This run uses the IHP SG13G2 PDK with a modified .lib file. The gates' delay, capacitance and power values were changed, so the results differ from those of the original IHP SG13G2. The other PDK files (.lef, .gds, wire RC) are unchanged.

## src/rtl/mem_copy_engine_pkg.sv

```systemverilog
// Shared definitions for the block-copy initiator: FSM state encoding and
// default widths matching the 16x64k two-port memory.
package mem_copy_engine_pkg;

    localparam int MCE_ADDR_W = 16;
    localparam int MCE_DATA_W = 16;
    localparam int MCE_LEN_W  = 16;

    typedef enum logic [1:0] {
        ST_IDLE   = 2'd0,
        ST_RUN    = 2'd1,
        ST_DRAIN  = 2'd2,
        ST_FINISH = 2'd3
    } state_e;

endpackage

```

## src/rtl/mem_copy_engine.sv

```systemverilog
// Block copy through a two-port memory: port 1 reads, port 2 writes, one word/cycle.
// Latency: Done exactly Length+2 cycles after Start (1 cycle when Length==0).
// No backpressure: Start is honoured only in IDLE and is dropped otherwise. Optional MEM_COPY_CHECKSUM_EN.
module mem_copy_engine
    import mem_copy_engine_pkg::*;
#(
    parameter int ADDR_W = MCE_ADDR_W,
    parameter int DATA_W = MCE_DATA_W,
    parameter int LEN_W  = MCE_LEN_W
) (
    input  logic              CLK,
    input  logic              Reset,
    input  logic              Start,
    input  logic [ADDR_W-1:0] SrcAddr,
    input  logic [ADDR_W-1:0] DstAddr,
    input  logic [LEN_W-1:0]  Length,
    output logic              Busy,
    output logic              Done,
    output logic [DATA_W-1:0] Checksum,
    output logic [ADDR_W-1:0] Address_1,
    output logic              ReadEna_1,
    output logic              WriteEna_1,
    input  logic [DATA_W-1:0] DataOut_1,
    output logic [ADDR_W-1:0] Address_2,
    output logic              WriteEna_2,
    output logic              ReadEna_2,
    output logic [DATA_W-1:0] DataIn_2
);

    state_e            state_q, state_d;
    logic [ADDR_W-1:0] rd_ptr_q, rd_ptr_d;
    logic [ADDR_W-1:0] wr_ptr_q, wr_ptr_d;
    logic [LEN_W-1:0]  rem_q, rem_d;
    // Set once the first read has been issued, i.e. read data is in flight.
    logic              wr_pend_q, wr_pend_d;
    logic              accept;

    assign accept = (state_q == ST_IDLE) && Start;

    always_ff @(posedge CLK) begin
        if (Reset) begin
            state_q   <= ST_IDLE;
            rd_ptr_q  <= '0;
            wr_ptr_q  <= '0;
            rem_q     <= '0;
            wr_pend_q <= 1'b0;
        end else begin
            state_q   <= state_d;
            rd_ptr_q  <= rd_ptr_d;
            wr_ptr_q  <= wr_ptr_d;
            rem_q     <= rem_d;
            wr_pend_q <= wr_pend_d;
        end
    end

    always_comb begin
        state_d   = state_q;
        rd_ptr_d  = rd_ptr_q;
        wr_ptr_d  = wr_ptr_q;
        rem_d     = rem_q;
        wr_pend_d = wr_pend_q;
        case (state_q)
            ST_IDLE: begin
                if (Start) begin
                    if (Length != '0) begin
                        state_d   = ST_RUN;
                        rd_ptr_d  = SrcAddr;
                        wr_ptr_d  = DstAddr;
                        rem_d     = Length;
                        wr_pend_d = 1'b0;
                    end else begin
                        state_d = ST_FINISH;
                    end
                end
            end
            ST_RUN: begin
                rd_ptr_d  = rd_ptr_q + 1'b1;
                rem_d     = rem_q - 1'b1;
                wr_pend_d = 1'b1;
                if (wr_pend_q) begin
                    wr_ptr_d = wr_ptr_q + 1'b1;
                end
                if (rem_q == LEN_W'(1)) begin
                    state_d = ST_DRAIN;
                end
            end
            ST_DRAIN:  state_d = ST_FINISH;
            ST_FINISH: state_d = ST_IDLE;
            default:   state_d = ST_IDLE;
        endcase
    end

    // Outputs decode from state so the cycle after a reset is quiet.
    always_comb begin
        ReadEna_1  = (state_q == ST_RUN);
        WriteEna_2 = ((state_q == ST_RUN) && wr_pend_q) || (state_q == ST_DRAIN);
        Address_1  = ReadEna_1  ? rd_ptr_q  : '0;
        Address_2  = WriteEna_2 ? wr_ptr_q  : '0;
        DataIn_2   = WriteEna_2 ? DataOut_1 : '0;
        Busy       = (state_q == ST_RUN) || (state_q == ST_DRAIN);
        Done       = (state_q == ST_FINISH);
        WriteEna_1 = 1'b0;
        ReadEna_2  = 1'b0;
    end

`ifdef MEM_COPY_CHECKSUM_EN
    logic [DATA_W-1:0] csum_q;

    always_ff @(posedge CLK) begin
        if (Reset) begin
            csum_q <= '0;
        end else if (accept) begin
            csum_q <= '0;
        end else if (WriteEna_2) begin
            csum_q <= csum_q + DataIn_2;
        end
    end

    assign Checksum = csum_q;
`else
    logic unused_accept;
    assign unused_accept = accept;
    assign Checksum      = '0;
`endif

endmodule

```

## config.mk

```make
export PLATFORM = ihp-sg13g2
export DESIGN_NAME = mem_copy_engine
export DESIGN_NICKNAME = d
export VERILOG_FILES = /design/src/rtl/mem_copy_engine_pkg.sv /design/src/rtl/mem_copy_engine.sv
export SDC_FILE = /design/constraint.sdc
export NUM_CORES = 1
export LEC_CHECK = 0
export ABC_AREA = 1
export BUFFER_PORTS_ARGS = -buffer_cell sg13g2_buf_1
export CORE_MARGIN = 20
export CORE_UTILIZATION = 57
export DETAILED_ROUTE_END_ITERATION = 7
export LIB_FILES = /design/modified/sg13g2_stdcell_typ_1p20V_25C.lib
export MAX_ROUTING_LAYER = Metal4
export PLACE_DENSITY = 0.87
export SETUP_SLACK_MARGIN = 0.4
export SYNTH_ARGS = -nofsm -noshare
export SYNTH_HDL_FRONTEND = slang
export SYNTH_SLANG_ARGS = --single-unit
```

## constraint.sdc

```tcl
create_clock -name CLK -period 4 [get_ports CLK]
set_input_delay 0.2 -clock CLK [delete_from_list [all_inputs] [get_ports CLK]]
set_output_delay 0.2 -clock CLK [all_outputs]
set_load 0.005 [all_outputs]
```

## ihp-sg13g2_excerpts/config.mk

```make
# Excerpt of ihp-sg13g2/config.mk
# The design's config.mk overrides what is set with ?=.
export DONT_USE_CELLS += \
sg13g2_lgcp_1 \
sg13g2_sighold \
sg13g2_slgcp_1 \
sg13g2_dfrbp_2
export IO_PLACER_V ?= Metal2
export IO_PLACER_H ?= Metal3
export CORE_MARGIN ?= 17.5
export PLACE_DENSITY ?= 0.65
export MIN_ROUTING_LAYER    ?= Metal2
export MAX_ROUTING_LAYER    ?= Metal5
```

## ihp-sg13g2_excerpts/tech.lef

```lef
# Excerpt of ihp-sg13g2/lef/sg13g2_tech.lef
LAYER Metal1
  TYPE ROUTING ;
  DIRECTION HORIZONTAL ;
  PITCH 0.42 ;
  WIDTH 0.16 ;
END Metal1
LAYER Metal2
  TYPE ROUTING ;
  DIRECTION VERTICAL ;
  PITCH 0.48 ;
  WIDTH 0.20 ;
END Metal2
LAYER Metal3
  TYPE ROUTING ;
  DIRECTION HORIZONTAL ;
  PITCH 0.42 ;
  WIDTH 0.20 ;
END Metal3
LAYER Metal4
  TYPE ROUTING ;
  DIRECTION VERTICAL ;
  PITCH 0.48 ;
  WIDTH 0.20 ;
END Metal4
LAYER Metal5
  TYPE ROUTING ;
  DIRECTION HORIZONTAL ;
  PITCH 0.42 ;
  WIDTH 0.20 ;
END Metal5
# Excerpt of ihp-sg13g2/lef/sg13g2_stdcell.lef
SITE CoreSite
  CLASS CORE ;
  SIZE 0.48 BY 3.78 ;
END CoreSite
```

## ihp-sg13g2_excerpts/setRC.tcl

```tcl
# Excerpt of ihp-sg13g2/setRC.tcl
# kohm/um and pF/um, for estimates until the routed wires are extracted.
set_layer_rc -layer Metal2 -resistance 2.53519E-03 -capacitance 1.69121E-04
set_layer_rc -layer Metal3 -resistance 1.54329E-03 -capacitance 1.82832E-04
set_layer_rc -layer Metal4 -resistance 6.31424E-04 -capacitance 1.66454E-04
set_layer_rc -layer Metal5 -resistance 6.84051E-04 -capacitance 8.57431E-05
set_wire_rc -signal -resistance 2.07259E-03 -capacitance 1.73072E-04
set_wire_rc -clock -resistance 2.48603E-03 -capacitance 1.44812E-04
```

## ihp-sg13g2_excerpts/modified/cells.lib

```liberty
/* modified .lib: these are not the original PDK's values */
/* Excerpt of the modified library that the flow read. Cells: for some kinds of gate, the type with
   the most instances after synthesis of run 1. Some cells of the worst setup path after layout of
   run 1 are included. Some of that path's arcs have their delay table, with only the index points
   near the path's slews and loads. Where several tables fit an arc's edges, the slowest sets its
   delay; tables that set no delay on this path are left out. The other tables are samples, cut to
   their first index points. Everything else is left out. */
/* /design/modified/sg13g2_stdcell_typ_1p20V_25C.lib (modified) */
library (sg13g2_stdcell_typ_1p20V_25C) {
  delay_model : table_lookup;
  capacitive_load_unit (1,pf);
  leakage_power_unit : "1pW";
  time_unit : "1ns";
  voltage_unit : "1V";
  nom_voltage : 1.2;
  power_lut_template (POWER_7x7ds1) {
    variable_1 : input_transition_time;
    variable_2 : total_output_net_capacitance;
  }
  lu_table_template (TIMING_DELAY_7x7ds1) {
    variable_1 : input_net_transition;
    variable_2 : total_output_net_capacitance;
  }
  power_lut_template (passive_POWER_7x1ds1) {
    variable_1 : input_transition_time;
  }
  cell (sg13g2_a21oi_1) {
    area : 9.072;
    cell_leakage_power : 66.3967;
    pin (Y) {
      direction : "output";
      function : "!((A1*A2)+B1)";
      max_capacitance : 0.3;
      timing () {
        related_pin : "B1";
        timing_sense : negative_unate;
        timing_type : combinational;
        when : "(A1 * !A2)";
        cell_rise (TIMING_DELAY_7x7ds1) {
          index_1 ("0.0186, 0.0966, 0.174");
          index_2 ("0.001, 0.0234, 0.039");
          values ( \
            "0.0420392, 0.168988, 0.255037", \
            "0.0679005, 0.202463, 0.288748", \
            "0.0836597, 0.234387, 0.321571" \
          );
        }
      }
      internal_power () {
        related_pin : "B1";
        rise_power (POWER_7x7ds1) {
          index_1 ("0.0186, 0.0966");
          index_2 ("0.001, 0.0234, 0.039");
          values ( \
            "0.00399065, 0.00478687, 0.00471342", \
            "0.00388488, 0.00434402, 0.00442949" \
          );
        }
      }
    }
    pin (A1) {
      direction : "input";
      capacitance : 0.00421949;
      rise_capacitance : 0.00418029;
      fall_capacitance : 0.00425869;
    }
    pin (A2) {
      direction : "input";
      capacitance : 0.00426929;
      rise_capacitance : 0.00433415;
      fall_capacitance : 0.00420442;
    }
    pin (B1) {
      direction : "input";
      capacitance : 0.00402961;
      rise_capacitance : 0.00412832;
      fall_capacitance : 0.00393091;
    }
  }
  cell (sg13g2_and2_1) {
    area : 9.072;
    cell_leakage_power : 53.6679;
    pin (X) {
      direction : "output";
      function : "(A*B)";
      max_capacitance : 0.3;
      timing () {
        related_pin : "A";
        timing_sense : positive_unate;
        timing_type : combinational;
        cell_rise (TIMING_DELAY_7x7ds1) {
          index_1 ("0.0186, 0.0966");
          index_2 ("0.001, 0.0234, 0.039");
          values ( \
            "0.0590048, 0.120223, 0.159119", \
            "0.0876536, 0.149738, 0.188566" \
          );
        }
      }
    }
    pin (A) {
      direction : "input";
      capacitance : 0.00320363;
      rise_capacitance : 0.00320591;
      fall_capacitance : 0.00320133;
    }
    pin (B) {
      direction : "input";
      capacitance : 0.00319551;
      rise_capacitance : 0.00326277;
      fall_capacitance : 0.00312825;
    }
  }
  cell (sg13g2_buf_1) {
    area : 7.2576;
    cell_leakage_power : 67.2934;
    pin (X) {
      direction : "output";
      function : "A";
      max_capacitance : 0.3;
      timing () {
        related_pin : "A";
        timing_sense : positive_unate;
        timing_type : combinational;
        cell_rise (TIMING_DELAY_7x7ds1) {
          index_1 ("0.0186, 0.0966, 0.174, 0.3294");
          index_2 ("0.001, 0.0234, 0.039, 0.0648");
          values ( \
            "0.0730603, 0.169513, 0.23357, 0.339304", \
            "0.121972, 0.219365, 0.283526, 0.389094", \
            "0.152568, 0.251045, 0.315084, 0.42083", \
            "0.195375, 0.297975, 0.361893, 0.467162" \
          );
        }
      }
    }
    pin (A) {
      direction : "input";
      capacitance : 0.00305558;
      rise_capacitance : 0.00309519;
      fall_capacitance : 0.00301597;
    }
  }
  cell (sg13g2_dfrbpq_1) {
    area : 48.9888;
    cell_leakage_power : 321.625;
    pin (Q) {
      direction : "output";
      function : "IQ";
      max_capacitance : 0.3;
      timing () {
        related_pin : "CLK";
        timing_sense : non_unate;
        timing_type : rising_edge;
        cell_rise (TIMING_DELAY_7x7ds1) {
          index_1 ("0.0186, 0.0966");
          index_2 ("0.001, 0.0234, 0.039");
          values ( \
            "0.193827, 0.274729, 0.328441", \
            "0.240415, 0.32203, 0.375886" \
          );
        }
      }
    }
    pin (CLK) {
      direction : "input";
      capacitance : 0.00293586;
      rise_capacitance : 0.00314751;
      fall_capacitance : 0.00268893;
      internal_power () {
        rise_power (passive_POWER_7x1ds1) {
          index_1 ("0.0186, 0.0966, 0.174");
          values ( \
            "0.0115991, 0.0111935, 0.0112212" \
          );
        }
      }
    }
    pin (D) {
      direction : "input";
      capacitance : 0.0015048;
      rise_capacitance : 0.0014941;
      fall_capacitance : 0.0015155;
    }
    pin (RESET_B) {
      direction : "input";
      capacitance : 0.00539186;
      rise_capacitance : 0.00540239;
      fall_capacitance : 0.00538308;
    }
    ff (IQ,IQN) {
      clear : "RESET_B'";
      clocked_on : "CLK";
      next_state : "D";
    }
  }
  cell (sg13g2_inv_1) {
    area : 5.4432;
    cell_leakage_power : 34.6518;
    pin (Y) {
      direction : "output";
      function : "!(A)";
      max_capacitance : 0.3;
    }
    pin (A) {
      direction : "input";
      capacitance : 0.00283878;
      rise_capacitance : 0.00289001;
      fall_capacitance : 0.00278755;
    }
  }
  cell (sg13g2_inv_4) {
    area : 10.8864;
    pin (Y) {
      direction : "output";
      function : "!(A)";
      max_capacitance : 1.2;
      timing () {
        related_pin : "A";
        timing_sense : negative_unate;
        timing_type : combinational;
        cell_rise (TIMING_DELAY_7x7ds1) {
          index_1 ("0.0966, 0.174");
          index_2 ("0.001, 0.0936");
          values ( \
            "0.0509482, 0.207991", \
            "0.0622723, 0.262958" \
          );
        }
      }
    }
    pin (A) {
      direction : "input";
      capacitance : 0.0111089;
      rise_capacitance : 0.0113081;
      fall_capacitance : 0.0109096;
    }
  }
  cell (sg13g2_nand2_1) {
    area : 7.2576;
    cell_leakage_power : 51.1847;
    pin (Y) {
      direction : "output";
      function : "!(A*B)";
      max_capacitance : 0.3;
      internal_power () {
        related_pin : "B";
        rise_power (POWER_7x7ds1) {
          index_1 ("0.0186, 0.0966, 0.174");
          index_2 ("0.001, 0.0234, 0.039");
          values ( \
            "0.00193733, 0.00208386, 0.00205935", \
            "0.00178582, 0.00194866, 0.00195382", \
            "0.00190137, 0.00188742, 0.00192427" \
          );
        }
      }
    }
    pin (A) {
      direction : "input";
      capacitance : 0.00334768;
      rise_capacitance : 0.00339606;
      fall_capacitance : 0.0032993;
    }
    pin (B) {
      direction : "input";
      capacitance : 0.00345462;
      rise_capacitance : 0.00359139;
      fall_capacitance : 0.00331783;
    }
  }
  cell (sg13g2_nand4_1) {
    area : 10.8864;
    pin (Y) {
      direction : "output";
      function : "!(A*B*C*D)";
      max_capacitance : 0.3;
      timing () {
        related_pin : "C";
        timing_sense : negative_unate;
        timing_type : combinational;
        cell_rise (TIMING_DELAY_7x7ds1) {
          index_1 ("0.0186, 0.0966");
          index_2 ("0.001, 0.0234, 0.039");
          values ( \
            "0.0290724, 0.0851499, 0.123062", \
            "0.0562803, 0.123185, 0.161866" \
          );
        }
      }
    }
    pin (A) {
      direction : "input";
      capacitance : 0.00333039;
      rise_capacitance : 0.00336687;
      fall_capacitance : 0.00329391;
    }
    pin (B) {
      direction : "input";
      capacitance : 0.00349199;
      rise_capacitance : 0.0036041;
      fall_capacitance : 0.00337988;
    }
    pin (C) {
      direction : "input";
      capacitance : 0.00351372;
      rise_capacitance : 0.00364057;
      fall_capacitance : 0.00338688;
    }
    pin (D) {
      direction : "input";
      capacitance : 0.00347923;
      rise_capacitance : 0.00362067;
      fall_capacitance : 0.00333781;
    }
  }
  cell (sg13g2_nor2_1) {
    area : 7.2576;
    cell_leakage_power : 34.8279;
    pin (Y) {
      direction : "output";
      function : "!(A+B)";
      max_capacitance : 0.3;
    }
    pin (A) {
      direction : "input";
      capacitance : 0.00307109;
      rise_capacitance : 0.0030423;
      fall_capacitance : 0.00309987;
    }
    pin (B) {
      direction : "input";
      capacitance : 0.00294825;
      rise_capacitance : 0.0030227;
      fall_capacitance : 0.00287379;
    }
  }
  cell (sg13g2_nor2_2) {
    area : 10.8864;
    pin (Y) {
      direction : "output";
      function : "!(A+B)";
      max_capacitance : 0.3;
      timing () {
        related_pin : "B";
        timing_sense : negative_unate;
        timing_type : combinational;
        cell_rise (TIMING_DELAY_7x7ds1) {
          index_1 ("0.0186, 0.0966");
          index_2 ("0.0234, 0.039");
          values ( \
            "0.107263, 0.156573", \
            "0.143901, 0.194319" \
          );
        }
      }
    }
    pin (A) {
      direction : "input";
      capacitance : 0.00586135;
      rise_capacitance : 0.00581518;
      fall_capacitance : 0.00590753;
    }
    pin (B) {
      direction : "input";
      capacitance : 0.00566036;
      rise_capacitance : 0.00580863;
      fall_capacitance : 0.00551209;
    }
  }
  cell (sg13g2_o21ai_1) {
    area : 9.072;
    cell_leakage_power : 54.4552;
    pin (Y) {
      direction : "output";
      function : "!((A1+A2)*B1)";
      max_capacitance : 0.3;
      timing () {
        related_pin : "A2";
        timing_sense : negative_unate;
        timing_type : combinational;
        cell_fall (TIMING_DELAY_7x7ds1) {
          index_1 ("0.0186, 0.0966, 0.174");
          index_2 ("0.001, 0.0234");
          values ( \
            "0.0349969, 0.118969", \
            "0.0556834, 0.150179", \
            "0.0669915, 0.17591" \
          );
        }
      }
    }
    pin (A1) {
      direction : "input";
      capacitance : 0.00472017;
      rise_capacitance : 0.00484985;
      fall_capacitance : 0.00459049;
    }
    pin (A2) {
      direction : "input";
      capacitance : 0.00467684;
      rise_capacitance : 0.00493856;
      fall_capacitance : 0.00441512;
    }
    pin (B1) {
      direction : "input";
      capacitance : 0.00449348;
      rise_capacitance : 0.00461947;
      fall_capacitance : 0.0043675;
    }
  }
  cell (sg13g2_or2_1) {
    area : 9.072;
    cell_leakage_power : 44.809;
    pin (X) {
      direction : "output";
      function : "(A+B)";
      max_capacitance : 0.3;
      timing () {
        related_pin : "A";
        timing_sense : positive_unate;
        timing_type : combinational;
        cell_rise (TIMING_DELAY_7x7ds1) {
          index_1 ("0.0186, 0.0966");
          index_2 ("0.001, 0.0234, 0.039");
          values ( \
            "0.0879321, 0.190852, 0.258607", \
            "0.145907, 0.249644, 0.317482" \
          );
        }
      }
    }
    pin (A) {
      direction : "input";
      capacitance : 0.00274031;
      rise_capacitance : 0.00272982;
      fall_capacitance : 0.00275079;
    }
    pin (B) {
      direction : "input";
      capacitance : 0.0025498;
      rise_capacitance : 0.00260735;
      fall_capacitance : 0.00249225;
    }
  }
  cell (sg13g2_tiehi) {
    area : 7.2576;
    cell_leakage_power : 44.7109;
    pin (L_HI) {
      direction : "output";
      function : "1";
    }
  }
  cell (sg13g2_xnor2_1) {
    area : 14.5152;
    cell_leakage_power : 157.761;
    pin (Y) {
      direction : "output";
      function : "!(A^B)";
      max_capacitance : 0.3;
      timing () {
        related_pin : "A";
        timing_sense : non_unate;
        timing_type : combinational;
        cell_rise (TIMING_DELAY_7x7ds1) {
          index_1 ("0.0186, 0.0966");
          index_2 ("0.001, 0.0234");
          values ( \
            "0.0875777, 0.300128", \
            "0.13192, 0.351919" \
          );
        }
      }
    }
    pin (A) {
      direction : "input";
      capacitance : 0.00545314;
      rise_capacitance : 0.00548533;
      fall_capacitance : 0.00542094;
    }
    pin (B) {
      direction : "input";
      capacitance : 0.00493566;
      rise_capacitance : 0.00495632;
      fall_capacitance : 0.004915;
    }
  }
}
```

The following results are with the modified .lib, not the original.
Word-level counts from Yosys, hierarchy flattened --
Index checks and enable logic that the tools add are counted.
Storage, ports and cells: output and inout port bits 70, logic and storage cells 45, flip-flop bits (word level) 51, bits of input ports 67
Operators by class: muxes and demuxes 20, $add $sub $neg 3, reductions and logical operators 9, equality and inequality tests 8
Operator list (number):
- two-way mux 16 bit | 10
- one-hot mux 16 bit (2 select lines) | 3
- adder 16 x 1 -> 16 bit, second input constant | 2
- equality test 16 x 1 -> 1 bit, second input constant | 1
- nonzero test 16 bit | 1
- subtractor 16 x 1 -> 16 bit, second input constant | 1
- one-hot mux 2 bit (4 select lines) | 1
- two-way mux 2 bit | 3
- != test 2 x 1 -> 1 bit, second input constant | 3
- equality test 2 bit, second input constant | 2
- AND reduction 4 bit | 1
- AND reduction 3 bit | 1
- equality test 2 x 1 -> 1 bit, second input constant | 1
- zero test 2 bit | 1
- logical OR 1 bit | 2
- two-way mux 1 bit | 2
- != test 2 bit, second input constant | 1
- one-hot mux 1 bit (2 select lines) | 1
- AND reduction 2 bit | 1
- nonzero test 2 bit | 1
- logical AND 1 bit | 1

Logic depth before layout (Yosys ltp) --
Gate-level depths: netlist of run 1.
depth in word-level cells 4, mapped depth 13, gate-level depth less buffers 13

Least setup slack after synthesis of run 1 --
OpenSTA, ideal clock, no wires.
path type reg-to-reg, start register state_q[1], end register rem_q[7], path buffers 2, data arrival time 1.316 ns, slack 2.533 ns, library setup time 0.151 ns, cell stages (with the launch flop) 11, data required time 3.849 ns, period minus slack after synthesis 1.467 ns, cell sequence dfrbpq_1 > inv_1 > nand2b_1 > nor4_1 > nand4_1 > nand2_2 > inv_4 > buf_8 > buf_8 > a21oi_1 > nor2b_1
On the way: cells in the longest elaborated chain, start to end 3, elaborated cells on any way between the ends 7, classes of those cells eq/ne: 3; mux: 1; reduce/logical: 3
RTL lines:
- from (decl) | line mem_copy_engine.sv:30 | state_e state_q, state_d;
- from (signal assigned) | line mem_copy_engine.sv:48 | state_q <= state_d;
- zero test 2 bit / equality test 2 x 1 -> 1 bit (equally long branches) | line mem_copy_engine.sv:62 | case (state_q)
- != test 2 x 1 -> 1 bit (no line) (tied with other cells)
- AND reduction 3 bit (no line)
- to (signal assigned) | line mem_copy_engine.sv:51 | rem_q <= rem_d;
- to (decl) | line mem_copy_engine.sv:33 | logic [LEN_W-1:0] rem_q, rem_d;
Several ways; a longest one is shown, not always the timed one. A chain may end at the register's enable or synchronous reset.

Worst setup path in the final report of run 1 --
start register state_q[0], end register rem_q[11]
The elaborated chain is that of the path after synthesis.

Cells and area after synthesis of run 1, for the excerpt's cell types --
Cells by type:
- nand2_1 | number 66, total area 479.0 um^2
- a21oi_1 | number 58, total area 526.2 um^2
- nor2_1 | number 52, total area 377.4 um^2
- dfrbpq_1 | number 51, total area 2498.4 um^2
- inv_1 | number 51, total area 277.6 um^2
- o21ai_1 | number 47, total area 426.4 um^2
- buf_1 | number 30, total area 217.7 um^2
- and2_1 | number 26, total area 235.9 um^2
- nand4_1 | number 6, total area 65.3 um^2
- nor2_2 | number 6, total area 65.3 um^2
- inv_4 | number 5, total area 54.4 um^2
- or2_1 | number 2, total area 18.1 um^2
- xnor2_1 | number 1, total area 14.5 um^2
- tiehi | number 1, total area 7.3 um^2
- types not in the excerpt (20) | number 112, total area 1302.6 um^2
- total | number 514, total area 6566.2 um^2

Cell delays on the worst setup path of the routed design of run 1 --
Loads are pin plus wire capacitance. Wire resistance can move a delay away from a plain table lookup.
Start of the path: path type reg-to-reg, clock arrival at the launching flip-flop 0.3818 ns
Arc by arc:
- dfrbpq_1 | arc CLK -> Q, edges rise -> rise, wire delay to the input 0.0000 ns, input slew 0.0728 ns, fanout 1, load 0.0118 pF, arc delay 0.2654 ns
- inv_4 | arc A -> Y, edges rise -> fall, wire delay to the input 0.0001 ns, input slew 0.0706 ns, fanout 5, load 0.0271 pF, arc delay 0.0787 ns
- nor2_2 | arc B -> Y, edges fall -> rise, wire delay to the input 0.0003 ns, input slew 0.0567 ns, fanout 5, load 0.0322 pF, arc delay 0.1532 ns
- buf_1 | arc A -> X, edges rise -> rise, wire delay to the input 0.0002 ns, input slew 0.1616 ns, fanout 7, load 0.0350 pF, arc delay 0.2932 ns
- nor2_1 | arc B -> Y, edges rise -> fall, wire delay to the input 0.0002 ns, input slew 0.2180 ns, fanout 2, load 0.0092 pF, arc delay 0.1066 ns
- nand4_1 | arc C -> Y, edges fall -> rise, wire delay to the input 0.0001 ns, input slew 0.0755 ns, fanout 2, load 0.0129 pF, arc delay 0.0829 ns
- nand2_2 | arc A -> Y, edges rise -> fall, wire delay to the input 0.0000 ns, input slew 0.0697 ns, fanout 8, load 0.0572 pF, arc delay 0.1540 ns
- inv_4 | arc A -> Y, edges fall -> rise, wire delay to the input 0.0013 ns, input slew 0.1564 ns, fanout 6, load 0.0294 pF, arc delay 0.1181 ns
- buf_1 | arc A -> X, edges rise -> rise, wire delay to the input 0.0002 ns, input slew 0.0954 ns, fanout 4, load 0.0189 pF, arc delay 0.1990 ns
- buf_1 | arc A -> X, edges rise -> rise, wire delay to the input 0.0001 ns, input slew 0.1253 ns, fanout 7, load 0.0435 pF, arc delay 0.3130 ns
- nand3_1 | arc B -> Y, edges rise -> fall, wire delay to the input 0.0015 ns, input slew 0.2681 ns, fanout 2, load 0.0108 pF, arc delay 0.1631 ns
- inv_2 | arc A -> Y, edges fall -> rise, wire delay to the input 0.0000 ns, input slew 0.1188 ns, fanout 2, load 0.0115 pF, arc delay 0.0965 ns
- o21ai_1 | arc A2 -> Y, edges rise -> fall, wire delay to the input 0.0001 ns, input slew 0.0758 ns, fanout 1, load 0.0046 pF, arc delay 0.0649 ns
- a21oi_1 | arc B1 -> Y, edges fall -> rise, wire delay to the input 0.0000 ns, input slew 0.0788 ns, fanout 1, load 0.0034 pF, arc delay 0.0759 ns
End of the path: data arrival time 2.5504 ns, data required time 4.2356 ns, slack 1.6851 ns

The following results are with the modified .lib, not the original.
==> flow_results.xml, run 1 <==
<?xml version="1.0" encoding="UTF-8"?>
<metrics>
  <group name="grt">
    <metric name="grt_start_max_net_pins" unit="">9</metric>
    <metric name="grt_use_total" unit="">0.130</metric>
    <metric name="globalRouteOverflowTotal" unit="">0</metric>
    <metric name="grt_pass1_wl" unit="um">23400</metric>
    <metric name="via_count_of_the_first_global_routing_pass" unit="">3833</metric>
    <metric name="initial_antenna_violation_count" unit="">0</metric>
  </group>
  <group name="timing">
    <metric name="worst_slew_margin_rel" unit="">0.855</metric>
    <metric name="rsz0062_at_grt" unit="">no</metric>
    <metric name="tightestPinTransition" unit="ps">364</metric>
    <metric name="setup_viol_count_final" unit="">0</metric>
    <metric name="fin_skew" unit="ps">5.56</metric>
    <metric name="clock.fmax" unit="GHz">0.432</metric>
    <metric name="min_period" unit="ps">2310</metric>
    <metric name="period_share" unit="">0.579</metric>
    <metric name="hold_violations" unit="">0</metric>
    <metric name="timing.setup.tns" unit="ps">0</metric>
    <metric name="post-route-worst-setup-slack" unit="ps">1690</metric>
    <metric name="fanout_violations" unit="">0</metric>
    <metric name="final_slew_violations" unit="">0</metric>
  </group>
  <group name="finish">
    <metric name="area.growth.synth_to_final" unit="%">20.9</metric>
    <metric name="fillers" unit="">541</metric>
    <metric name="proportion_of_layout_cells_with_a_drive_suffix_above_1" unit="">0.0592</metric>
    <metric name="nets" unit="">773</metric>
    <metric name="num_antenna_cells" unit="">0</metric>
    <metric name="finish.cell_count_without_fillers" unit="">709</metric>
  </group>
  <group name="critical_path">
    <metric name="worstRegToRegCells" unit="">13</metric>
    <metric name="data_required_time_of_the_critical_path" unit="ps">4240</metric>
    <metric name="crit_top_cell" unit="">sg13g2_buf_1</metric>
    <metric name="crit_path_cell_trace" unit="">inv_4, nor2_2, buf_1, nor2_1, nand4_1, nand2_2, inv_4, buf_1, buf_1, nand3_1, inv_2, o21ai_1, a21oi_1</metric>
    <metric name="critical_path.max_stage_delay" unit="ps">310</metric>
    <metric name="critical_path.slowest_cell" unit="">sg13g2_buf_1</metric>
    <metric name="endpoint_kind" unit="">register</metric>
    <metric name="crit-reg2reg-capture" unit="">rem_q[11]</metric>
    <metric name="r2r-start" unit="">state_q[0]</metric>
    <metric name="critPathMaxFanout" unit="">8</metric>
    <metric name="critPathLaunchType" unit="">register</metric>
    <metric name="regToRegSetupSlack" unit="ps">1690</metric>
    <metric name="critical_path_class" unit="">register to register</metric>
    <metric name="arrival" unit="ps">2550</metric>
  </group>
  <group name="synth">
    <metric name="syn_avg_cell_area" unit="sq um">12.8</metric>
    <metric name="seq_area_frac_synth" unit="">0.381</metric>
    <metric name="synth_area" unit="sq um">6570</metric>
    <metric name="synthTopCellsByCount" unit="">66 x sg13g2_nand2_1, 58 x sg13g2_a21oi_1, 52 x sg13g2_nor2_1</metric>
    <metric name="synth-main-ff-cell" unit="">sg13g2_dfrbpq_1</metric>
    <metric name="count_of_mapped_cells_out_of_synthesis" unit="">514</metric>
    <metric name="synthTopCellsByArea" unit="">sg13g2_dfrbpq_1 38%, sg13g2_a21oi_1 8.0%, sg13g2_nand2_1 7.3%</metric>
    <metric name="yosysWarningCount" unit="">1</metric>
    <metric name="synthMostInstantiatedCell" unit="">sg13g2_nand2_1</metric>
    <metric name="yosys.cell_types.count" unit="">34</metric>
    <metric name="synthDominantCellAreaShare" unit="">0.381</metric>
    <metric name="ys_ff_latch" unit="">51</metric>
    <metric name="synthDominantAreaCellType" unit="">sg13g2_dfrbpq_1</metric>
  </group>
  <group name="power_and_ir_drop">
    <metric name="powerDensity" unit="nW/um^2">197</metric>
    <metric name="total_leakage_power" unit="nW">152</metric>
    <metric name="vdd_ir_max" unit="mV">2.90</metric>
  </group>
  <group name="placed_design">
    <metric name="numPlacedInstances" unit="">691</metric>
    <metric name="globalplace.congestion" unit="">0.777</metric>
    <metric name="place_worst_setup_slack" unit="ps">1750</metric>
    <metric name="place_hpwl" unit="um">12800</metric>
    <metric name="place.port_buffers" unit="">118</metric>
  </group>
  <group name="clocking">
    <metric name="cts_hold_buf" unit="">0</metric>
    <metric name="htreeDepth" unit="">3</metric>
    <metric name="clk_transition_reported_paths" unit="ps">80</metric>
    <metric name="post_cts_resized" unit="">0</metric>
    <metric name="cts_root_buffer" unit="">sg13g2_buf_4</metric>
    <metric name="cts_tree" unit="">built</metric>
    <metric name="clkLatencyLatePin" unit="ps">390</metric>
    <metric name="clkSinkCount" unit="">51</metric>
    <metric name="cts.path.max_buffers" unit="">2</metric>
    <metric name="post-cts-setup-buffer-count" unit="">0</metric>
    <metric name="tritoncts_buffers" unit="">9</metric>
  </group>
  <group name="floorplanning">
    <metric name="nWellTaps" unit="">0</metric>
    <metric name="chipWidth" unit="um">147</metric>
    <metric name="placementRows" unit="">27</metric>
    <metric name="start_util" unit="">0.601</metric>
    <metric name="die_area" unit="sq um">21700</metric>
    <metric name="pin_count" unit="">137</metric>
    <metric name="placeableCoreArea" unit="sq um">10900</metric>
    <metric name="die_height" unit="um">147</metric>
  </group>
  <group name="detailed_routing">
    <metric name="number_of_design_rule_violations_left_after_detail_routing" unit="">0</metric>
    <metric name="route.vias.total" unit="">3826</metric>
    <metric name="drt_first_pass_iters" unit="">4</metric>
    <metric name="via_per_inst" unit="">5.40</metric>
    <metric name="detailedRoute.firstIterationViolations" unit="">276</metric>
    <metric name="route.antenna.remaining_nets" unit="">0</metric>
    <metric name="routed_wire_length_per_instance" unit="um">21.4</metric>
    <metric name="wl" unit="um">15200</metric>
  </group>
  <group name="outcome">
    <metric name="outcome" unit="">finished, final reports clean</metric>
  </group>
  <group name="flow_run">
    <metric name="drv_cap" unit="">0</metric>
  </group>
  <group name="worst_hold_path">
    <metric name="worstHoldPathCells" unit="">3</metric>
    <metric name="min_delay_worst_endpoint" unit="">wr_ptr_q[13]</metric>
    <metric name="hp-start" unit="">DstAddr[13]</metric>
    <metric name="worstHoldPathType" unit="">primary input to register</metric>
  </group>
</metrics>
==> critical path, delay by kind of cell, from the launching register on <==
family | cells | cell delay [ps]
compound gates | 2 | 140
buf+inv | 6 | 1100
flops | 1 | 270
simple gates | 5 | 650
==> per-layer routing <==
metal   global-route usage  wire [um]
Metal4            0.000856        585
Metal5                   -          0
Metal2               0.229       7480
Metal3               0.154       7100
==> cells in the final DEF (no fill, tap or decap), types with 7 or more instances in the layout <==
cell type and instances:
sg13g2_a221oi_1 8, sg13g2_dfrbpq_1 51, sg13g2_nor2b_1 7, sg13g2_buf_1 161, sg13g2_inv_1 51, sg13g2_tielo 18, sg13g2_buf_4 9, sg13g2_a21oi_1 58
sg13g2_nand3_1 15, sg13g2_o21ai_1 47, sg13g2_a21o_1 7, sg13g2_tiehi 51, sg13g2_nor2_1 52, sg13g2_and2_1 26, sg13g2_nor3_1 9, sg13g2_nand2_2 7
sg13g2_nand2b_1 12, sg13g2_nand2_1 66
==> report_power, final <==
part / switching, mW / internal [mW] / total [mW]
sequential: 0.0423 / 0.820 / 0.862
clock: 0.117 / 0.170 / 0.288
combinational: 0.230 / 0.182 / 0.413
total: 0.390 / 1.17 / 1.56
==> final cells by class <==
type | instances | area (sq um) | area share
clock buffers | 14 | 167 | 0.0210
inverters | 61 | 368 | 0.0464
multi-input cells | 354 | 3210 | 0.404
flip-flops and latches | 51 | 2500 | 0.315
tie cells | 69 | 501 | 0.0631
repair buffers | 160 | 1200 | 0.151
==> flip-flops by register name, summed over array words and instances, names as in the netlist <==
| name | cells |
|---|---|
| rem_q | 16 |
| wr_pend_q | 1 |
| rd_ptr_q | 16 |
| state_q | 2 |
| wr_ptr_q | 16 |
==> through the flow <==
step	total power [mW]	util	hold slack (ps)	area, sq um
after floorplan	1.21	-	317	7050
after global placement	1.27	0.705	348	7710
after detailed placement	1.28	0.705	350	7710
after CTS	1.56	0.721	0.878	7870
after global routing	1.63	0.727	0.0604	7940
final	1.56	0.727	26.1	7940
==> logic make-up after synthesis <==
| family | after synthesis | synth area share |
|---|---|---|
| flops | 51 | 0.381 |
| other cells | 2 | 0.00221 |
| compound gates | 126 | 0.187 |
| buf+inv | 107 | 0.129 |
| simple gates | 227 | 0.299 |
| xor+xnor | 1 | 0.00221 |
==> how the worst max path moves through the flow <==
stage | start | endpoint | cells after the start
2_1_floorplan | state_q[1] | rem_q[7] | 10
3_3_place_gp | state_q[0] | rem_q[11] | 13
3_5_place_dp | state_q[0] | rem_q[11] | 13
4_1_cts | state_q[0] | rem_q[11] | 13
5_1_grt | state_q[0] | rem_q[11] | 13
6_report | state_q[0] | rem_q[11] | 13
No activity file was read; power rests on OpenSTA's default activity.
==> inputs of run 2 (changes only) <==
--- a/config.mk
+++ b/config.mk
@@ -8,11 +8,11 @@
 export ABC_AREA = 1
 export BUFFER_PORTS_ARGS = -buffer_cell sg13g2_buf_1
 export CORE_MARGIN = 20
-export CORE_UTILIZATION = 57
+export CORE_UTILIZATION = 53
 export DETAILED_ROUTE_END_ITERATION = 7
 export LIB_FILES = /design/modified/sg13g2_stdcell_typ_1p20V_25C.lib
 export MAX_ROUTING_LAYER = Metal4
-export PLACE_DENSITY = 0.87
+export PLACE_DENSITY = 0.82
 export SETUP_SLACK_MARGIN = 0.4
 export SYNTH_ARGS = -nofsm -noshare
 export SYNTH_HDL_FRONTEND = slang
==> constraint.sdc (replaced) <==
create_clock -name CLK -period 2.4 [get_ports CLK]
set_input_delay 0.12 -clock CLK [delete_from_list [all_inputs] [get_ports CLK]]
set_output_delay 0.12 -clock CLK [all_outputs]
set_load 0.005 [all_outputs]
The following results are with the modified .lib, not the original.
==> run 2 against run 1 <==
Critical path depth decreased by 3; clock power increased by 68%; clock-buffer cell count unchanged; critical endpoint is now rd_ptr_q[5]; sequential power increased by 67%; clock skew increased by 1.0 ps; register-to-register slack got worse by 1200 ps; combinational power increased by 79%; hold slack improved by 9.3 ps.
==> flow_results.xml, run 2 (synthesis gave the netlist of run 1 again) <==
<?xml version="1.0" encoding="UTF-8"?>
<metrics>
  <group name="finish">
    <metric name="nets" unit="">791</metric>
    <metric name="final_util" unit="">0.705</metric>
    <metric name="area.growth.synth_to_final" unit="%">26.0</metric>
    <metric name="num_antenna_cells" unit="">0</metric>
    <metric name="reg_top3" unit="">rd_ptr_q (16), rem_q (16), wr_ptr_q (16)</metric>
    <metric name="fillers" unit="">599</metric>
    <metric name="proportion_of_layout_cells_with_a_drive_suffix_above_1" unit="">0.0757</metric>
    <metric name="layout.cells.most_common" unit="">sg13g2_buf_1</metric>
    <metric name="finish.cell_count_without_fillers" unit="">727</metric>
    <metric name="layout.cells.most_common_list" unit="">150 x sg13g2_buf_1, 65 x sg13g2_nand2_1, 58 x sg13g2_a21oi_1, 52 x sg13g2_nor2_1</metric>
  </group>
  <group name="placed_design">
    <metric name="globalplace.congestion" unit="">0.778</metric>
    <metric name="place.port_buffers" unit="">118</metric>
    <metric name="numPlacedInstances" unit="">690</metric>
    <metric name="place_hpwl" unit="um">12700</metric>
  </group>
  <group name="power_and_ir_drop">
    <metric name="vdd_ir_max" unit="mV">3.09</metric>
    <metric name="total_leakage_power" unit="nW">178</metric>
    <metric name="powerDensity" unit="nW/um^2">322</metric>
  </group>
  <group name="clocking">
    <metric name="tritoncts_buffers" unit="">9</metric>
    <metric name="cts_tree" unit="">built</metric>
    <metric name="clkSinkCount" unit="">51</metric>
    <metric name="cts.path.max_buffers" unit="">2</metric>
    <metric name="clkLatencyLatePin" unit="ps">390</metric>
    <metric name="cts_root_buffer" unit="">sg13g2_buf_4</metric>
    <metric name="htreeDepth" unit="">3</metric>
    <metric name="clk_transition_reported_paths" unit="ps">70</metric>
  </group>
  <group name="critical_path">
    <metric name="critPathBufInv" unit="">3</metric>
    <metric name="crit_top_cell" unit="">sg13g2_buf_1</metric>
    <metric name="critPathLaunchType" unit="">primary input</metric>
    <metric name="critPathMaxFanout" unit="">8</metric>
    <metric name="cpLargestDelayFamily" unit="">buffers and inverters</metric>
    <metric name="endpoint_kind" unit="">register</metric>
    <metric name="critical_path.max_stage_delay" unit="ps">550</metric>
    <metric name="critical_path_class" unit="">primary input to register</metric>
    <metric name="crit_path_cell_trace" unit="">dlygate4sd3_1, buf_1, nor2_1, nand3_1, nor4_1, nand4_1, nand2_2, buf_1, a21oi_1, a221oi_1</metric>
    <metric name="data_required_time_of_the_critical_path" unit="ps">2610</metric>
    <metric name="critical_path.slowest_cell" unit="">sg13g2_dlygate4sd3_1</metric>
    <metric name="arrival" unit="ps">2150</metric>
  </group>
  <group name="floorplanning">
    <metric name="pin_count" unit="">137</metric>
    <metric name="nWellTaps" unit="">0</metric>
    <metric name="start_util" unit="">0.560</metric>
    <metric name="die_area" unit="sq um">22900</metric>
    <metric name="placeableCoreArea" unit="sq um">11700</metric>
    <metric name="placementRows" unit="">28</metric>
    <metric name="die_height" unit="um">151</metric>
    <metric name="chipWidth" unit="um">151</metric>
  </group>
  <group name="grt">
    <metric name="grt_start_max_net_pins" unit="">9</metric>
    <metric name="grt_pass1_wl" unit="um">24600</metric>
    <metric name="via_count_of_the_first_global_routing_pass" unit="">3914</metric>
    <metric name="globalRouteOverflowTotal" unit="">0</metric>
    <metric name="initial_antenna_violation_count" unit="">0</metric>
    <metric name="grt_use_total" unit="">0.127</metric>
  </group>
  <group name="timing">
    <metric name="fanout_violations" unit="">0</metric>
    <metric name="period_share" unit="">0.808</metric>
    <metric name="setup_viol_count_final" unit="">0</metric>
    <metric name="fin_skew" unit="ps">6.59</metric>
    <metric name="worst_slew_margin_rel" unit="">0.866</metric>
    <metric name="min_period" unit="ps">1940</metric>
    <metric name="tightestPinTransition" unit="ps">337</metric>
    <metric name="hold_violations" unit="">0</metric>
    <metric name="clock.fmax" unit="GHz">0.516</metric>
    <metric name="timing.setup.tns" unit="ps">0</metric>
    <metric name="rsz0062_at_grt" unit="">yes</metric>
    <metric name="final_slew_violations" unit="">0</metric>
  </group>
  <group name="outcome">
    <metric name="outcome" unit="">finished, final reports clean</metric>
  </group>
  <group name="worst_hold_path">
    <metric name="worstHoldPathType" unit="">primary input to register</metric>
  </group>
  <group name="detailed_routing">
    <metric name="wl" unit="um">15700</metric>
    <metric name="number_of_design_rule_violations_left_after_detail_routing" unit="">0</metric>
    <metric name="via_per_inst" unit="">5.31</metric>
    <metric name="route.antenna.remaining_nets" unit="">0</metric>
    <metric name="routed_wire_length_per_instance" unit="um">21.6</metric>
    <metric name="route.vias.total" unit="">3863</metric>
    <metric name="drt_first_pass_iters" unit="">4</metric>
    <metric name="detailedRoute.firstIterationViolations" unit="">224</metric>
  </group>
  <group name="flow_run">
    <metric name="drv_cap" unit="">0</metric>
  </group>
</metrics>
-- run 2: cell count changes in the layout (fill, tap and decap cells not counted), moves of 3 or more --
cell,change
sg13g2_buf_4,+3
sg13g2_buf_1,-11
sg13g2_dlygate4sd3_1,+18
sg13g2_buf_2,+8
-- run 2: metal layers --
metal / wire (um) / global-route usage
Metal5: 0 / -
Metal3: 6950 / 0.141
Metal2: 8110 / 0.237
Metal4: 676 / 0
-- run 2: final timing paths --
kind | slack (ps) | from | endpoint | cells after the start
worst max-delay path | 460 | Length[9] | rd_ptr_q[5] | 10
worst min-delay path | 40 | SrcAddr[4] | rd_ptr_q[4] | 5
worst max register to register | 530 | state_q[1] | rd_ptr_q[5] | 8
worst min register to register | 370 | rem_q[9] | rem_q[9] | 2
-- run 2: per-stage QoR --
stage / power [mW] / hold WS, ps / worst slack (ps) / cell area [sq um]
6_report: 2.66 / 35.5 / 461 / 8270
3_5_place_dp: 2.13 / 339 / 540 / 7700
2_1_floorplan: 2.01 / 237 / 933 / 7050
5_1_grt: 2.78 / 3.76 / 393 / 8270
3_3_place_gp: 2.11 / 336 / 652 / 7700
4_1_cts: 2.65 / 7.70 / 429 / 8220
-- run 2: power breakdown --
group	total, mW	internal, mW	switching (mW)
Combinational	0.740	0.346	0.394
Clock	0.484	0.284	0.200
Sequential	1.44	1.37	0.0698
Total	2.66	2.00	0.664
-- run 2: worst register-to-register path, stage by stage, from the launching register on --
cell	delay (ps)
sg13g2_dfrbpq_1	300
sg13g2_inv_1	160
sg13g2_nand2b_1	70
sg13g2_nor4_1	180
sg13g2_nand4_1	190
sg13g2_nand2_2	160
sg13g2_buf_1	340
sg13g2_a21oi_1	130
sg13g2_a221oi_1	160
-- run 2: area by class of cell --
type / count / area, sq um / area share
clock buffers: 14 / 167 / 0.0202
inverters: 61 / 370 / 0.0447
multi-input cells: 354 / 3210 / 0.388
flip-flops and latches: 51 / 2500 / 0.302
tie cells: 69 / 501 / 0.0605
repair buffers: 178 / 1530 / 0.185
-- run 2: timing repair --
item,4_1_cts,5_1_grt
setup endpoints to repair,12,27
hold buffers,21,1
hold endpoints to repair,21,1
setup buffers,0,1
gates cloned,0,0
resized for setup,5,11
==> inputs of run 3 (changes only) <==
==> constraint.sdc (replaced) <==
create_clock -name CLK -period 2.03 [get_ports CLK]
set_input_delay 0.1015 -clock CLK [delete_from_list [all_inputs] [get_ports CLK]]
set_output_delay 0.1015 -clock CLK [all_outputs]
set_load 0.005 [all_outputs]
The following results are with the modified .lib, not the original.
==> run 3 against run 2 <==
Via count increased by 13%; clock skew rose by 1.2 ps; worst setup slack lost 280 ps; first-iteration DRC count rose by 45%; clock power increased by 21%; utilization is 11 points higher; combinational power rose by 86%; die area unchanged; flip-flop and latch count is the same; sequential share of layout area fell by 3.9 points; sequential power is 18% higher; largest cell class unchanged; largest power group unchanged; highest routed layer unchanged.
==> flow_results.xml, run 3 (synthesis gave the netlist of run 1 again) <==
<?xml version="1.0" encoding="UTF-8"?>
<metrics>
  <group name="power_and_ir_drop">
    <metric name="total_leakage_power" unit="nW">141</metric>
    <metric name="vdd_ir_max" unit="mV">6.67</metric>
    <metric name="powerDensity" unit="nW/um^2">383</metric>
  </group>
  <group name="placed_design">
    <metric name="globalplace.congestion" unit="">0.780</metric>
    <metric name="numPlacedInstances" unit="">693</metric>
    <metric name="place.port_buffers" unit="">118</metric>
    <metric name="place_hpwl" unit="um">12600</metric>
  </group>
  <group name="critical_path">
    <metric name="endpoint_kind" unit="">register</metric>
    <metric name="critical_path_class" unit="">register to register</metric>
    <metric name="critPathLaunchType" unit="">register</metric>
    <metric name="regToRegSetupSlack" unit="ps">180</metric>
    <metric name="arrival" unit="ps">2080</metric>
    <metric name="critPathMaxFanout" unit="">7</metric>
    <metric name="data_required_time_of_the_critical_path" unit="ps">2260</metric>
  </group>
  <group name="timing">
    <metric name="final_slew_violations" unit="">0</metric>
    <metric name="rsz0062_at_grt" unit="">yes</metric>
    <metric name="worst_slew_margin_rel" unit="">0.868</metric>
    <metric name="fanout_violations" unit="">0</metric>
    <metric name="fin_skew" unit="ps">7.80</metric>
    <metric name="clock.fmax" unit="GHz">0.541</metric>
    <metric name="timing.setup.tns" unit="ps">0</metric>
    <metric name="setup_viol_count_final" unit="">0</metric>
    <metric name="period_share" unit="">0.910</metric>
    <metric name="min_period" unit="ps">1850</metric>
    <metric name="hold_violations" unit="">0</metric>
    <metric name="tightestPinTransition" unit="ps">331</metric>
  </group>
  <group name="clocking">
    <metric name="cts_root_buffer" unit="">sg13g2_buf_4</metric>
    <metric name="cts_tree" unit="">built</metric>
    <metric name="cts.path.max_buffers" unit="">2</metric>
    <metric name="clkLatencyLatePin" unit="ps">390</metric>
    <metric name="tritoncts_buffers" unit="">9</metric>
    <metric name="clk_transition_reported_paths" unit="ps">90</metric>
    <metric name="clkSinkCount" unit="">51</metric>
    <metric name="htreeDepth" unit="">3</metric>
  </group>
  <group name="floorplanning">
    <metric name="die_height" unit="um">151</metric>
    <metric name="pin_count" unit="">137</metric>
    <metric name="nWellTaps" unit="">0</metric>
    <metric name="die_area" unit="sq um">22900</metric>
    <metric name="chipWidth" unit="um">151</metric>
    <metric name="placementRows" unit="">28</metric>
    <metric name="start_util" unit="">0.560</metric>
    <metric name="placeableCoreArea" unit="sq um">11700</metric>
  </group>
  <group name="worst_hold_path">
    <metric name="worstHoldPathType" unit="">primary input to register</metric>
  </group>
  <group name="finish">
    <metric name="nets" unit="">853</metric>
    <metric name="area.growth.synth_to_final" unit="%">45.8</metric>
    <metric name="layout.cells.most_common" unit="">sg13g2_buf_1</metric>
    <metric name="fillers" unit="">448</metric>
    <metric name="proportion_of_layout_cells_with_a_drive_suffix_above_1" unit="">0.174</metric>
    <metric name="finish.cell_count_without_fillers" unit="">789</metric>
    <metric name="layout.cells.most_common_list" unit="">175 x sg13g2_buf_1, 57 x sg13g2_nand2_1, 51 x sg13g2_tiehi, 49 x sg13g2_a21oi_1, 48 x sg13g2_inv_1</metric>
    <metric name="reg_top3" unit="">rd_ptr_q (16), rem_q (16), wr_ptr_q (16)</metric>
    <metric name="num_antenna_cells" unit="">0</metric>
  </group>
  <group name="detailed_routing">
    <metric name="route.vias.total" unit="">4381</metric>
    <metric name="via_per_inst" unit="">5.55</metric>
    <metric name="routed_wire_length_per_instance" unit="um">23.5</metric>
    <metric name="detailedRoute.firstIterationViolations" unit="">324</metric>
    <metric name="drt_first_pass_iters" unit="">5</metric>
    <metric name="number_of_design_rule_violations_left_after_detail_routing" unit="">0</metric>
    <metric name="wl" unit="um">18600</metric>
    <metric name="route.antenna.remaining_nets" unit="">0</metric>
  </group>
  <group name="outcome">
    <metric name="outcome" unit="">finished, final reports clean</metric>
  </group>
  <group name="grt">
    <metric name="grt_use_total" unit="">0.136</metric>
    <metric name="initial_antenna_violation_count" unit="">0</metric>
    <metric name="globalRouteOverflowTotal" unit="">0</metric>
    <metric name="grt_start_max_net_pins" unit="">9</metric>
    <metric name="via_count_of_the_first_global_routing_pass" unit="">4064</metric>
    <metric name="grt_pass1_wl" unit="um">26400</metric>
  </group>
  <group name="flow_run">
    <metric name="drv_cap" unit="">0</metric>
  </group>
</metrics>
==> run 3: path summary, 6_finish.rpt <==
check                  to  cells past startpoint  startpoint
min             rem_q[11]                      3  Length[11]
max reg2reg  wr_ptr_q[15]                     11  state_q[0]
max          wr_ptr_q[15]                     11  state_q[0]
min reg2reg     rem_q[14]                      2   rem_q[14]
==> run 3: cell type report <==
cell class / count / area, sq um / area share
clock buffer: 14 / 167 / 0.0174
inverter: 61 / 410 / 0.0428
multi-input combinational: 354 / 3380 / 0.353
sequential: 51 / 2510 / 0.263
tie: 69 / 501 / 0.0523
timing repair buffer: 240 / 2600 / 0.272
==> run 3: per-layer routing <==
layer,part of all wire,wire length [um],GRT usage
Metal3,0.41,7640,0.148
Metal5,0,0,-
Metal2,0.53,9740,0.254
Metal4,0.063,1170,0.00237
==> run 3: worst max-delay path, cell delays in order (launching register included) <==
cell and delay (ps):
sg13g2_dfrbpq_2 270, sg13g2_inv_4 50, sg13g2_nor2_2 220, sg13g2_buf_1 210, sg13g2_buf_1 120, sg13g2_buf_1 100, sg13g2_buf_1 130, sg13g2_a21oi_2 190
sg13g2_buf_1 200, sg13g2_nand2_1 60, sg13g2_nand2_1 70, sg13g2_a21oi_1 70
==> run 3: metrics by stage <==
step	power (mW)	setup WS, ps	utilization	instance area, sq um	hold slack, ps
after floorplan	2.38	563	-	7050	219
after global placement	2.50	301	0.658	7730	316
after detailed placement	2.53	200	0.658	7730	323
after CTS	3.41	277	0.763	8960	3.69
after global routing	3.80	90.7	0.816	9570	6.17
final	3.66	183	0.816	9570	18.4
==> run 3: timing repair <==
item	CTS	global route
endpoints found under the setup margin	90	93
gates cloned	0	0
resized for setup	85	55
pin swaps	6	23
setup buffers	28	31
endpoints found under the hold margin	22	1
hold buffers	22	1
==> run 3: power breakdown <==
group / internal [mW] / total [mW] / switching (mW)
clock network: 0.336 / 0.584 / 0.247
registers: 1.62 / 1.70 / 0.0852
logic: 0.787 / 1.38 / 0.588
